File: config.mk
export PLATFORM = ihp-sg13g2
export DESIGN_NAME = impact_sram_access_sequencer
export DESIGN_NICKNAME = d
export VERILOG_FILES = /design/src/rtl/impact_sram_pkg.sv /design/src/rtl/impact_sram_access_sequencer_timer.sv /design/src/rtl/impact_sram_access_sequencer.sv
export SDC_FILE = /design/constraint.sdc
export NUM_CORES = 1
export LEC_CHECK = 0
export BUFFER_PORTS_ARGS = -buffer_cell sg13g2_buf_4
export CAP_MARGIN = 10
export CORE_ASPECT_RATIO = 1.5
export CORE_MARGIN = 20
export CORE_UTILIZATION = 31
export DETAILED_ROUTE_END_ITERATION = 8
export GPL_ROUTABILITY_DRIVEN = 0
export PLACE_DENSITY_LB_ADDON = 0.15
export SETUP_SLACK_MARGIN = 0.3
export SLEW_MARGIN = 10
export SYNTH_ARGS = -nofsm -noshare
export SYNTH_HDL_FRONTEND = slang
export SYNTH_SLANG_ARGS = --single-unit
File: constraint.sdc
create_clock -name clk -period 1.1 [get_ports clk]
set_input_delay 0.055 -clock clk [delete_from_list [all_inputs] [get_ports clk]]
set_output_delay 0.055 -clock clk [all_outputs]
set_load 0.02 [all_outputs]
File: src/rtl/impact_sram_pkg.sv
// Shared types and timing defaults for the IMPACT SRAM access sequencer.
// State encoding, default phase lengths and data width.
package impact_sram_pkg;

  typedef enum logic [2:0] {
    IDLE,
    PRECHARGE,
    SETUP,
    WORDLINE,
    SENSE,
    RESP,
    RECOVER
  } state_t;

  localparam int DEF_PRECHARGE_CYC = 2;
  localparam int DEF_WL_CYC        = 2;
  localparam int DEF_SENSE_CYC     = 1;
  localparam int DEF_DATA_W        = 8;

  function automatic int max3(int a, int b, int c);
    int m;
    m = (a > b) ? a : b;
    return (m > c) ? m : c;
  endfunction

endpackage

File: src/rtl/impact_sram_access_sequencer_timer.sv
// Loadable down-counter shared by every timed phase of the sequencer.
// done is high whenever the count has reached zero.
module impact_phase_timer #(
  parameter int W = 2
) (
  input  logic         clk,
  input  logic         rst,
  input  logic         load,
  input  logic [W-1:0] load_val,
  output logic         done
);

  logic [W-1:0] cnt;

  always_ff @(posedge clk) begin
    if (rst) begin
      cnt <= '0;
    end else if (load) begin
      cnt <= load_val;
    end else if (cnt != '0) begin
      cnt <= cnt - 1'b1;
    end
  end

  assign done = (cnt == '0);

endmodule

File: src/rtl/impact_sram_access_sequencer.sv
// Sequences single-word read/write commands into timed SRAM strobes
// and returns captured read data over a valid/ready response port.
module impact_sram_access_sequencer
  import impact_sram_pkg::*;
#(
  parameter int PRECHARGE_CYC = DEF_PRECHARGE_CYC,
  parameter int WL_CYC        = DEF_WL_CYC,
  parameter int SENSE_CYC     = DEF_SENSE_CYC,
  parameter int DATA_W        = DEF_DATA_W
) (
  input  logic              clk,
  input  logic              rst,
  input  logic              cmd_valid,
  output logic              cmd_ready,
  input  logic              cmd_write,
  input  logic [1:0]        cmd_byte_sel,
  input  logic [1:0]        cmd_proj_sel,
  input  logic [DATA_W-1:0] cmd_wdata,
  output logic              rsp_valid,
  input  logic              rsp_ready,
  output logic [DATA_W-1:0] rsp_rdata,
  output logic              sram_precharge,
  output logic              sram_wl_enable,
  output logic              sram_data_in_enable,
  output logic              sram_write_enable,
  output logic              sram_read_enable,
  output logic [1:0]        sram_byte_select,
  output logic [1:0]        sram_proj_select,
  output logic [DATA_W-1:0] sram_data_in,
  input  logic [DATA_W-1:0] sram_data_out,
  output logic              busy
);

  localparam int CW =
    $clog2(max3(PRECHARGE_CYC, WL_CYC, SENSE_CYC) + 1);
  localparam logic [CW-1:0] PRE_LD = CW'(PRECHARGE_CYC - 1);
  localparam logic [CW-1:0] WL_LD  = CW'(WL_CYC - 1);
  localparam logic [CW-1:0] SEN_LD = CW'(SENSE_CYC - 1);

  generate
    if (PRECHARGE_CYC < 1 || WL_CYC < 1 || SENSE_CYC < 1) begin : g_bad
      $error("impact_sram_access_sequencer: phase length must be >= 1");
    end
  endgenerate

  state_t        state;
  logic          wr_q;
  logic          tmr_load;
  logic [CW-1:0] tmr_val;
  logic          tmr_done;

  impact_phase_timer #(.W(CW)) u_timer (
    .clk      (clk),
    .rst      (rst),
    .load     (tmr_load),
    .load_val (tmr_val),
    .done     (tmr_done)
  );

  // Timer is loaded on the edge that enters each timed phase.
  always_comb begin
    tmr_load = 1'b0;
    tmr_val  = '0;
    unique case (state)
      IDLE: begin
        tmr_load = cmd_valid;
        tmr_val  = PRE_LD;
      end
      SETUP: begin
        tmr_load = 1'b1;
        tmr_val  = WL_LD;
      end
      WORDLINE: begin
        tmr_load = tmr_done && !wr_q;
        tmr_val  = SEN_LD;
      end
      default: ;
    endcase
  end

  assign cmd_ready = (state == IDLE);
  assign busy      = (state != IDLE);

  always_ff @(posedge clk) begin
    if (rst) begin
      state               <= IDLE;
      wr_q                <= 1'b0;
      sram_precharge      <= 1'b0;
      sram_wl_enable      <= 1'b0;
      sram_data_in_enable <= 1'b0;
      sram_write_enable   <= 1'b0;
      sram_read_enable    <= 1'b0;
      sram_byte_select    <= '0;
      sram_proj_select    <= '0;
      sram_data_in        <= '0;
      rsp_valid           <= 1'b0;
      rsp_rdata           <= '0;
    end else begin
      unique case (state)
        IDLE: begin
          if (cmd_valid) begin
            wr_q             <= cmd_write;
            sram_byte_select <= cmd_byte_sel;
            sram_proj_select <= cmd_proj_sel;
            sram_data_in     <= cmd_wdata;
            sram_precharge   <= 1'b1;
            state            <= PRECHARGE;
          end
        end
        PRECHARGE: begin
          if (tmr_done) begin
            sram_precharge      <= 1'b0;
            sram_data_in_enable <= wr_q;
            state               <= SETUP;
          end
        end
        SETUP: begin
          sram_wl_enable    <= 1'b1;
          sram_write_enable <= wr_q;
          sram_read_enable  <= !wr_q;
          state             <= WORDLINE;
        end
        WORDLINE: begin
          if (tmr_done) begin
            sram_wl_enable      <= 1'b0;
            sram_write_enable   <= 1'b0;
            sram_data_in_enable <= 1'b0;
            state               <= wr_q ? RECOVER : SENSE;
          end
        end
        SENSE: begin
          if (tmr_done) begin
            sram_read_enable <= 1'b0;
            rsp_rdata        <= sram_data_out;
            rsp_valid        <= 1'b1;
            state            <= RESP;
          end
        end
        RESP: begin
          if (rsp_ready) begin
            rsp_valid <= 1'b0;
            state     <= IDLE;
          end
        end
        RECOVER: state <= IDLE;
        default: state <= IDLE;
      endcase
    end
  end

endmodule

==> impl_metrics.json, run 1 <==
{
  "synth_area_leaders": "dfrbpq_1 (55%), nand2_1 (10%), a21oi_1 (8.3%)",
  "worstHoldStart": "sram_data_out[1]",
  "critPathCaptureType": "flip-flop",
  "r2r_start": "state[2]",
  "critPathArrivalTime_ps": 970,
  "crit_chain": "nor3_2 > buf_2 > nand2_2 > buf_8 > nand2_1 > a21oi_1",
  "cts_buffers": 9,
  "p_leak_nw": 291,
  "outcome": "finished, final reports clean",
  "hold_path.class": "input pin to flip-flop",
  "rows": 30,
  "drv_slew": 0,
  "wl_per_cell_um": 21.0,
  "antenna_found_initial": 0,
  "tns_ps": 0,
  "netlist_area_sq_um": 2830,
  "clock.fmax_mhz": 1140,
  "fp.dieH_um": 157,
  "finalSetupViolCount": 0,
  "overflow": 0,
  "wl_um": 6350,
  "yosysMostFrequentCell": "nand2_1",
  "die_area_sq_um": 18500,
  "vias": 1428,
  "total_power_mw": 4.13,
  "ir_drop_v": 0.00696,
  "portBuffers": 52,
  "worstSkewPairLatency_ps": 220,
  "ys_types": 29,
  "core_area_sq_um": 8820,
  "dpl.cell_count": 250,
  "first_iter_violations": 80,
  "synth_seq_cells": 32,
  "synth_flop_cell": "dfrbpq_1",
  "htree_levels": 3,
  "period_share_pct": 79.7,
  "ant_nets": 0,
  "antennaDiodeCount": 0,
  "power_density_nw_per_um2": 895,
  "fanout_violations": 0,
  "tritoncts": "built",
  "ys_top_cells_by_count": "nand2_1 (40), dfrbpq_1 (32), a21oi_1 (26)",
  "drc_errors": 0,
  "grt_pass1_wl_um": 9630,
  "vias_per_cell": 4.71,
  "path_class": "flip-flop to flip-flop",
  "cts-root-buf": "buf_4",
  "grt_pass1_vias": 1492,
  "cp_slowest_cell": "dfrbpq_2",
  "drive_gt1_share_pct": 41.6,
  "die_w_um": 118,
  "final-instance-count-excl-fill": 303,
  "path_max_fanout": 5,
  "taps": 0,
  "first_pass_iters": 4,
  "post-dp-hpwl_um": 4760,
  "synth_seq_area_share_pct": 55.5,
  "netlist_instances": 165,
  "clockBufferDepth": 2,
  "synth_top_area_share_pct": 55.5,
  "path_clk_slew_ps": 40,
  "io-pin-count": 53,
  "finalNetCount": 323,
  "max_slew_margin_pct": 92.5,
  "tightest_slew_ps": 189,
  "track_usage_pct": 5.00,
  "avgSynthCellArea_sq_um": 17.1,
  "cap_violations": 0,
  "fin_crit_ps": 876,
  "start_util_pct": 32.1,
  "yosysWarnings": 1,
  "hold_violations": 0,
  "startpoint": "state[2]",
  "crit_required_ps": 1200,
  "rsz0062_at_grt": "yes",
  "cpPeakStageDelay_ps": 220,
  "area_growth_pct": 63.4,
  "cp-start-kind": "flip-flop",
  "grt_max_degree": 9,
  "synth_top_cell_by_area": "dfrbpq_1",
  "cts.sinks": 32,
  "clock_skew_ps": 5.09
}
[report_power, final]
part / switching [mW] / internal (mW)
Combinational: 0.703 / 0.767
Sequential: 0.116 / 1.89
Clock: 0.286 / 0.370
Total: 1.10 / 3.03
[layer usage]
layer | vias up | wire [um] | GRT usage, %
Metal5 | - | 0 | 0
Metal4 | 0 | 140 | 0.263
Metal3 | 17 | 2680 | 7.46
Metal2 | 594 | 3530 | 13.1
Metal1 | 817 | - | -
[worst paths after layout]
kind / to / slack, ps / cells after the start
setup reg to reg: sram_data_in[3] / 220 / 6
hold / removal: rsp_rdata[1] / 10 / 3
hold reg to reg: sram_data_in[7] / 300 / 2
setup / recovery: sram_data_in[3] / 220 / 6
[critical path: cells and delay by family, from the launching register on]
kind,cells,cell delay [ps]
buffers and inverters,2,230
AO/OA/AOI/OAI,1,60
flip-flops,1,220
AND/OR/NAND/NOR,3,250
[layout by cell type (no fill, tap or decap), types with 4 or more instances in the layout]
| cell | netlist | layout |
|---|---|---|
| a21oi_2 | 3 | 13 |
| buf_4 | 1 | 61 |
| dfrbpq_1 | 32 | 27 |
| nor2_1 | 6 | 4 |
| buf_8 | 2 | 7 |
| nand2_1 | 40 | 25 |
| dlygate4sd3_1 | 0 | 19 |
| a21oi_1 | 26 | 16 |
| buf_2 | 2 | 5 |
| buf_1 | 4 | 25 |
| dfrbpq_2 | 0 | 5 |
| tiehi | 1 | 32 |
| nand2_2 | 9 | 24 |
| o21ai_1 | 7 | 7 |
[final cells by class]
class,instances,area (sq um)
Timing Repair Buffer,101,1410
Fill cell,536,4200
Tie cell,32,232
Inverter,4,23.6
Sequential cell,32,1580
Clock buffer,16,181
Multi-Input combinational cell,118,1200
[logic make-up after synthesis]
kind of cell,synth area share (%)
AO/OA/AOI/OAI,13.4
other,0.257
buffers and inverters,6.23
AND/OR/NAND/NOR,24.6
flip-flops,55.5
[repair_timing]
| item | CTS | global route |
|---|---|---|
| endpoints found under the setup margin | 33 | 33 |
| gates resized for setup | 23 | 24 |
| hold buffers | 13 | 6 |
| hold endpoints to repair | 14 | 6 |
| setup buffers | 13 | 5 |
| pin swaps | 14 | 22 |
[flip-flops by register name, indices dropped and copies added, names as in the netlist]
name and cells:
sram_data_in_enable 1, sram_data_in 8, u_timer.cnt 2, sram_proj_select 2, rsp_rdata 8, state 3
sram_write_enable 1, sram_byte_select 2, sram_read_enable 1, sram_wl_enable 1, wr_q 1, rsp_valid 1
sram_precharge 1
[stage by stage]
| step | util (%) | setup slack [ps] | hold slack (ps) | cell area (sq um) |
|---|---|---|---|---|
| 2_1_floorplan | - | 188 | 154 | 3060 |
| 3_3_place_gp | 42.7 | 102 | 215 | 3770 |
| 3_5_place_dp | 42.7 | 110 | 215 | 3770 |
| 4_1_cts | 49.5 | 241 | 0.344 | 4360 |
| 5_1_grt | 52.4 | 156 | 1.60 | 4620 |
| 6_report | 52.4 | 224 | 13.9 | 4620 |
(Power assumes the default switching activity.)
==> inputs of run 2 (changes only) <==
--- a/config.mk
+++ b/config.mk
@@ -5,6 +5,7 @@
 export SDC_FILE = /design/constraint.sdc
 export NUM_CORES = 1
 export LEC_CHECK = 0
+export ABC_AREA = 1
 export BUFFER_PORTS_ARGS = -buffer_cell sg13g2_buf_4
 export CAP_MARGIN = 10
 export CORE_ASPECT_RATIO = 1.5
==> constraint.sdc (replaced) <==
create_clock -name clk -period 0.8 [get_ports clk]
set_input_delay 0.04 -clock clk [delete_from_list [all_inputs] [get_ports clk]]
set_output_delay 0.04 -clock clk [all_outputs]
set_load 0.02 [all_outputs]
==> run 2 against run 1 <==
  * The flow now finishes with violations (negative setup slack)
  * Setup slack worse by 340 ps
  * Cell count up 16%
  * Non-clock buffer count up 36
  * Sequential cell count unchanged
  * Total power up 80%
  * Clock skew about the same
  * Design area up 13%
  * Highest routed layer unchanged
  * Register-to-register slack worse by 340 ps
  * Critical path depth up 2
  * Synthesized cell count up 5.5%
  * Largest power group is now combinational cells
  * Via count up 13%
==> impl_metrics.json, run 2 <==
{
  "finalNetCount": 372,
  "drive_gt1_share_pct": 40.3,
  "hold_violations": 0,
  "netlist_instances": 174,
  "grt_pass1_vias": 1670,
  "overflow": 0,
  "ys_top_cells_by_count": "dfrbpq_1 (32), inv_1 (30), o21ai_1 (27)",
  "cts-root-buf": "buf_4",
  "post_dp_cell_area_sq_um": 4080,
  "core_area_sq_um": 8760,
  "die_w_um": 118,
  "htree_levels": 3,
  "clock_skew_ps": 5.07,
  "ys_types": 21,
  "vias": 1608,
  "vias_per_cell": 4.57,
  "grt_max_degree": 9,
  "final_cell_mix": "buf_1 (58), buf_4 (35), buf_8 (34)",
  "cp-start-kind": "flip-flop",
  "layout_commonest_cell": "buf_1",
  "synth_top_cell_by_area": "dfrbpq_1",
  "portBuffers": 52,
  "io-pin-count": 53,
  "track_usage_pct": 5.38,
  "rsz0062_at_grt": "yes",
  "violations": "negative setup slack",
  "avgSynthCellArea_sq_um": 16.1,
  "r2r-end": "sram_data_in[2]",
  "setup_ws_ps": -112,
  "tritoncts": "built",
  "final-instance-count-excl-fill": 352,
  "max_slew_margin_pct": 91.9,
  "ir_drop_v": 0.0170,
  "hold_path.class": "input pin to flip-flop",
  "finish.instance_area_sq_um": 5240,
  "synth_seq_cells": 32,
  "synth_top_area_share_pct": 55.8,
  "yosysMostFrequentCell": "dfrbpq_1",
  "synth_flop_cell": "dfrbpq_1",
  "wl_um": 6940,
  "antennaDiodeCount": 0,
  "period_share_pct": 114,
  "clockBufferDepth": 2,
  "fin_crit_ps": 912,
  "fanout_violations": 0,
  "rows": 30,
  "outcome": "finished, violations left",
  "crit_required_ps": 900,
  "power_density_nw_per_um2": 1420,
  "die_area_sq_um": 18400,
  "path_class": "flip-flop to flip-flop",
  "first_iter_violations": 40,
  "path_max_fanout": 8,
  "hold_depth": 3,
  "ant_nets": 0,
  "whs_ps": 20.3,
  "area_growth_pct": 86.5,
  "worstHoldStart": "sram_data_out[7]",
  "taps": 0,
  "first_pass_iters": 4,
  "post-dp-hpwl_um": 4820,
  "yosysWarnings": 1,
  "reg2regPathDepth": 8,
  "antenna_found_initial": 0,
  "cap_violations": 0,
  "synth_area_leaders": "dfrbpq_1 (56%), o21ai_1 (8.7%), a21oi_1 (7.4%)",
  "path_clk_slew_ps": 40,
  "reg.largest.list": "rsp_rdata: 8 flops, sram_data_in: 8 flops, state: 3 flops",
  "r2r_start": "state[2]",
  "netlist_area_sq_um": 2810,
  "hold_end": "rsp_rdata[7]",
  "drv_slew": 0,
  "total_power_mw": 7.46,
  "finalSetupViolCount": 34,
  "dpl.cell_count": 292,
  "fp.dieH_um": 157,
  "clock.fmax_mhz": 1100,
  "critPathCaptureType": "flip-flop",
  "cts.sinks": 32,
  "tightest_slew_ps": 204,
  "grt_pass1_wl_um": 10500,
  "p_leak_nw": 268,
  "critPathArrivalTime_ps": 1010,
  "wl_per_cell_um": 19.7,
  "drc_errors": 0,
  "start_util_pct": 32.0,
  "startpoint": "state[2]",
  "cts_buffers": 9,
  "synth_seq_area_share_pct": 55.8,
  "r2r_slack_ps": -110,
  "worstSkewPairLatency_ps": 220
}
-- run 2: cell count changes after synthesis, sizes merged, moves of 2 or more --
cell	change
o21ai	+20
nor3	-2
buf	-4
a21oi	+2
nand3	+3
inv	+27
and2	-3
nor2b	-3
nor2	+6
nand2	-30
nand2b	-3
-- run 2: final cells by class --
class	instances	area (sq um)
Inverter	31	191
Tie cell	32	232
Timing Repair Buffer	137	2000
Sequential cell	32	1620
Clock buffer	16	181
Multi-Input combinational cell	104	1020
Fill cell	491	3530
-- run 2: worst max path at each step --
stage / endpoint / depth (start not counted)
6_report: sram_data_in[2] / 8
5_1_grt: sram_precharge / 8
4_1_cts: state[0] / 9
3_5_place_dp: state[2] / 7
3_3_place_gp: state[2] / 7
2_1_floorplan: sram_byte_select[0] / 7
-- run 2: repair_timing --
| action | 4_1_cts | 5_1_grt |
|---|---|---|
| endpoints found under the setup margin | 60 | 60 |
| hold buffers | 13 | 1 |
| setup buffers | 25 | 5 |
| pin swaps | 14 | 8 |
| gates resized for setup | 84 | 5 |
| endpoints found under the hold margin | 16 | 1 |
-- run 2: kinds of logic after synthesis --
group                  Yosys count  synth area share (%)
AO/OA/AOI/OAI                   59                  20.7
buffers and inverters           37                  10.1
AND/OR/NAND/NOR                 45                  13.1
other                            1                 0.258
flip-flops                      32                  55.8
-- run 2: through the flow --
step	utilization, %	setup TNS [ps]	worst slack [ps]
final	59.8	-2380	-112
after global routing	59.8	-4100	-164
after CTS	58.5	-1990	-98.9
after detailed placement	46.5	-2470	-119
after global placement	46.5	-2330	-131
after floorplan	-	-2310	-173
-- run 2: critical path, cell delays in order (launching register included) --
cell and delay [ps]:
dfrbpq_2 190, buf_1 70, nor2_2 60, nand2_2 60, nor2_2 70, buf_8 120
buf_16 90, o21ai_1 70, a21oi_2 60
-- run 2: layer usage --
layer | up-vias | global-route usage [%] | wire [um]
Metal5 | - | 0 | 0
Metal4 | 0 | 0 | 27
Metal3 | 8 | 7.02 | 2490
Metal2 | 689 | 15.7 | 4420
Metal1 | 911 | - | -
-- run 2: where the power goes --
group / internal [mW] / switching (mW)
Combinational: 1.99 / 1.41
Sequential: 2.88 / 0.253
Clock: 0.509 / 0.424
==> inputs of run 3 (changes only) <==
--- a/config.mk
+++ b/config.mk
@@ -6,12 +6,14 @@
 export NUM_CORES = 1
 export LEC_CHECK = 0
 export ABC_AREA = 1
-export BUFFER_PORTS_ARGS = -buffer_cell sg13g2_buf_4
 export CAP_MARGIN = 10
+export CELL_PAD_IN_SITES_DETAIL_PLACEMENT = 1
+export CELL_PAD_IN_SITES_GLOBAL_PLACEMENT = 1
 export CORE_ASPECT_RATIO = 1.5
 export CORE_MARGIN = 20
 export CORE_UTILIZATION = 31
 export DETAILED_ROUTE_END_ITERATION = 8
+export DONT_BUFFER_PORTS = 1
 export GPL_ROUTABILITY_DRIVEN = 0
 export PLACE_DENSITY_LB_ADDON = 0.15
 export SETUP_SLACK_MARGIN = 0.3
==> run 3 against run 2 <==
  * The flow still finishes with violations (negative setup slack)
  * Critical path type unchanged
  * Wire length is 6.6% higher
  * Register-to-register slack worse by 30 ps
  * Hold slack improved by 20 ps
  * Sequential share of layout area increased by 6.7 points
  * Clock power fell by 2%
  * Sequential power rose by 6.7%
==> impl_metrics.json, run 3 (synthesis gave the netlist of run 2 again) <==
{
  "start_util_pct": 32.0,
  "whs_ps": 40.4,
  "ant_nets": 0,
  "layout_commonest_cell": "buf_1",
  "fanout_violations": 0,
  "dpl_worst_slack_ps": -193,
  "antennaDiodeCount": 0,
  "portBuffers": 0,
  "die_w_um": 118,
  "grt_max_degree": 9,
  "power_density_nw_per_um2": 1540,
  "clockBufferDepth": 2,
  "final-instance-count-excl-fill": 300,
  "vias": 1510,
  "finalNetCount": 320,
  "route.metal4.wl_um": 230,
  "wl_metal3_um": 2830,
  "vias_per_cell": 5.03,
  "r2r_slack_ps": -140,
  "taps": 0,
  "cpPeakStageDelay_ps": 210,
  "grt_pass1_wl_um": 11000,
  "path_clk_slew_ps": 40,
  "cap_violations": 0,
  "drv_slew": 0,
  "post-dp-hpwl_um": 5300,
  "fp.dieH_um": 157,
  "crit_chain": "nor2_2 > nand2_2 > nor2_2 > buf_8 > buf_16 > o21ai_1 > a21oi_2",
  "area_growth_pct": 53.7,
  "nFillCells": 620,
  "cts-root-buf": "buf_4",
  "dpl.cell_count": 239,
  "rsz0062_at_grt": "yes",
  "cp_slowest_cell": "dfrbpq_2",
  "core_area_sq_um": 8760,
  "tritoncts": "built",
  "cts_buffers": 9,
  "period_share_pct": 118,
  "wl_um": 7400,
  "cp_common_cell": "nor2_2",
  "track_usage_pct": 5.64,
  "hold_path.class": "input pin to flip-flop",
  "antenna_found_initial": 0,
  "outcome": "finished, violations left",
  "die_area_sq_um": 18400,
  "violations": "negative setup slack",
  "ir_drop_v": 0.0127,
  "finalSetupViolCount": 34,
  "fin_crit_ps": 943,
  "r2r-end": "sram_data_in[4]",
  "worstSkewPairLatency_ps": 220,
  "first_pass_iters": 4,
  "max_slew_margin_pct": 93.1,
  "drc_errors": 0,
  "drt-metal2-wl_um": 4340,
  "startpoint": "state[2]",
  "first_iter_violations": 56,
  "overflow": 0,
  "clock_skew_ps": 2.87,
  "io-pin-count": 53,
  "reg2regPathDepth": 7,
  "setup_ws_ps": -143,
  "cp-start-kind": "flip-flop",
  "final_cell_mix": "buf_1 (53), tiehi (32), dfrbpq_2 (31)",
  "critPathCaptureType": "flip-flop",
  "drive_gt1_share_pct": 31.3,
  "hold_violations": 0,
  "path_max_fanout": 5,
  "wl_per_cell_um": 24.7,
  "htree_levels": 3,
  "crit_required_ps": 900,
  "tightest_slew_ps": 174,
  "critPathArrivalTime_ps": 1050,
  "reg.largest.list": "rsp_rdata: 8 flops, sram_data_in: 8 flops, state: 3 flops",
  "path_class": "flip-flop to flip-flop",
  "crit_end": "sram_data_in[4]",
  "rows": 30,
  "clock.fmax_mhz": 1060,
  "cts.sinks": 32,
  "p_leak_nw": 280,
  "r2r_start": "state[2]",
  "grt_pass1_vias": 1596
}
[run 3: cell count changes in the layout (fill, tap and decap cells not counted), moves of 4 or more]
| cell | previous run | this run |
|---|---|---|
| buf_4 | 35 | 10 |
| dlygate4sd3_1 | 14 | 22 |
| buf_2 | 9 | 5 |
| buf_1 | 58 | 53 |
| buf_8 | 34 | 9 |
[run 3: critical path, delay by kind of cell (launching register included)]
kind / cells / cell delay, ps
compound gates: 2 / 150
buf+inv: 2 / 190
flops: 1 / 210
simple gates: 3 / 280
[run 3: where the power goes]
part	total [mW]	switching [mW]	internal, mW
Sequential	3.34	0.452	2.89
Clock	0.917	0.407	0.509
Combinational	2.41	1.16	1.25
Total	6.67	2.02	4.65
[run 3: area by class of cell]
cell class | count | area (sq um) | share of cell area [%]
flip-flops and latches | 32 | 1620 | 37.6
clock buffers | 16 | 181 | 4.20
tie cells | 32 | 232 | 5.38
multi-input cells | 104 | 1040 | 24.1
inverters | 31 | 185 | 4.29
repair buffers | 85 | 1060 | 24.5
[run 3: worst min path at each step]
stage                     start               to  slack (ps)  depth (start not counted)
final                       rst  sram_data_in[2]          40                          3
after floorplan             rst        rsp_valid          90                          1
after global routing        rst  sram_data_in[3]          60                          3
after CTS                   rst  sram_data_in[2]          40                          3
after global placement      rst   u_timer.cnt[0]         100                          1
after detailed placement    rst        rsp_valid         100                          1
[run 3: timing repair]
item,4_1_cts,5_1_grt
pin swaps,12,12
endpoints found under the setup margin,60,60
hold endpoints to repair,25,0
setup buffers,13,10
resized for setup,54,15
hold buffers,22,0
gates cloned,0,0
[run 3: per-stage QoR]
stage | utilization (%) | total power, mW | TNS (ps) | instance area (sq um)
6_report | 49.3 | 6.67 | -3280 | 4320
5_1_grt | 49.3 | 7.04 | -5680 | 4320
4_1_cts | 47.4 | 6.39 | -2100 | 4150
3_5_place_dp | 37.4 | 4.80 | -3750 | 3270
3_3_place_gp | 37.4 | 4.72 | -2780 | 3270
2_1_floorplan | - | 4.23 | -2310 | 3060
[run 3: layer usage]
layer   GRT usage (%)  vias up  share of wire, %
Metal1              -      809                 -
Metal2           15.7      664                59
Metal5              0        -                 0
Metal3           7.73       37                38
Metal4          0.263        0               3.1
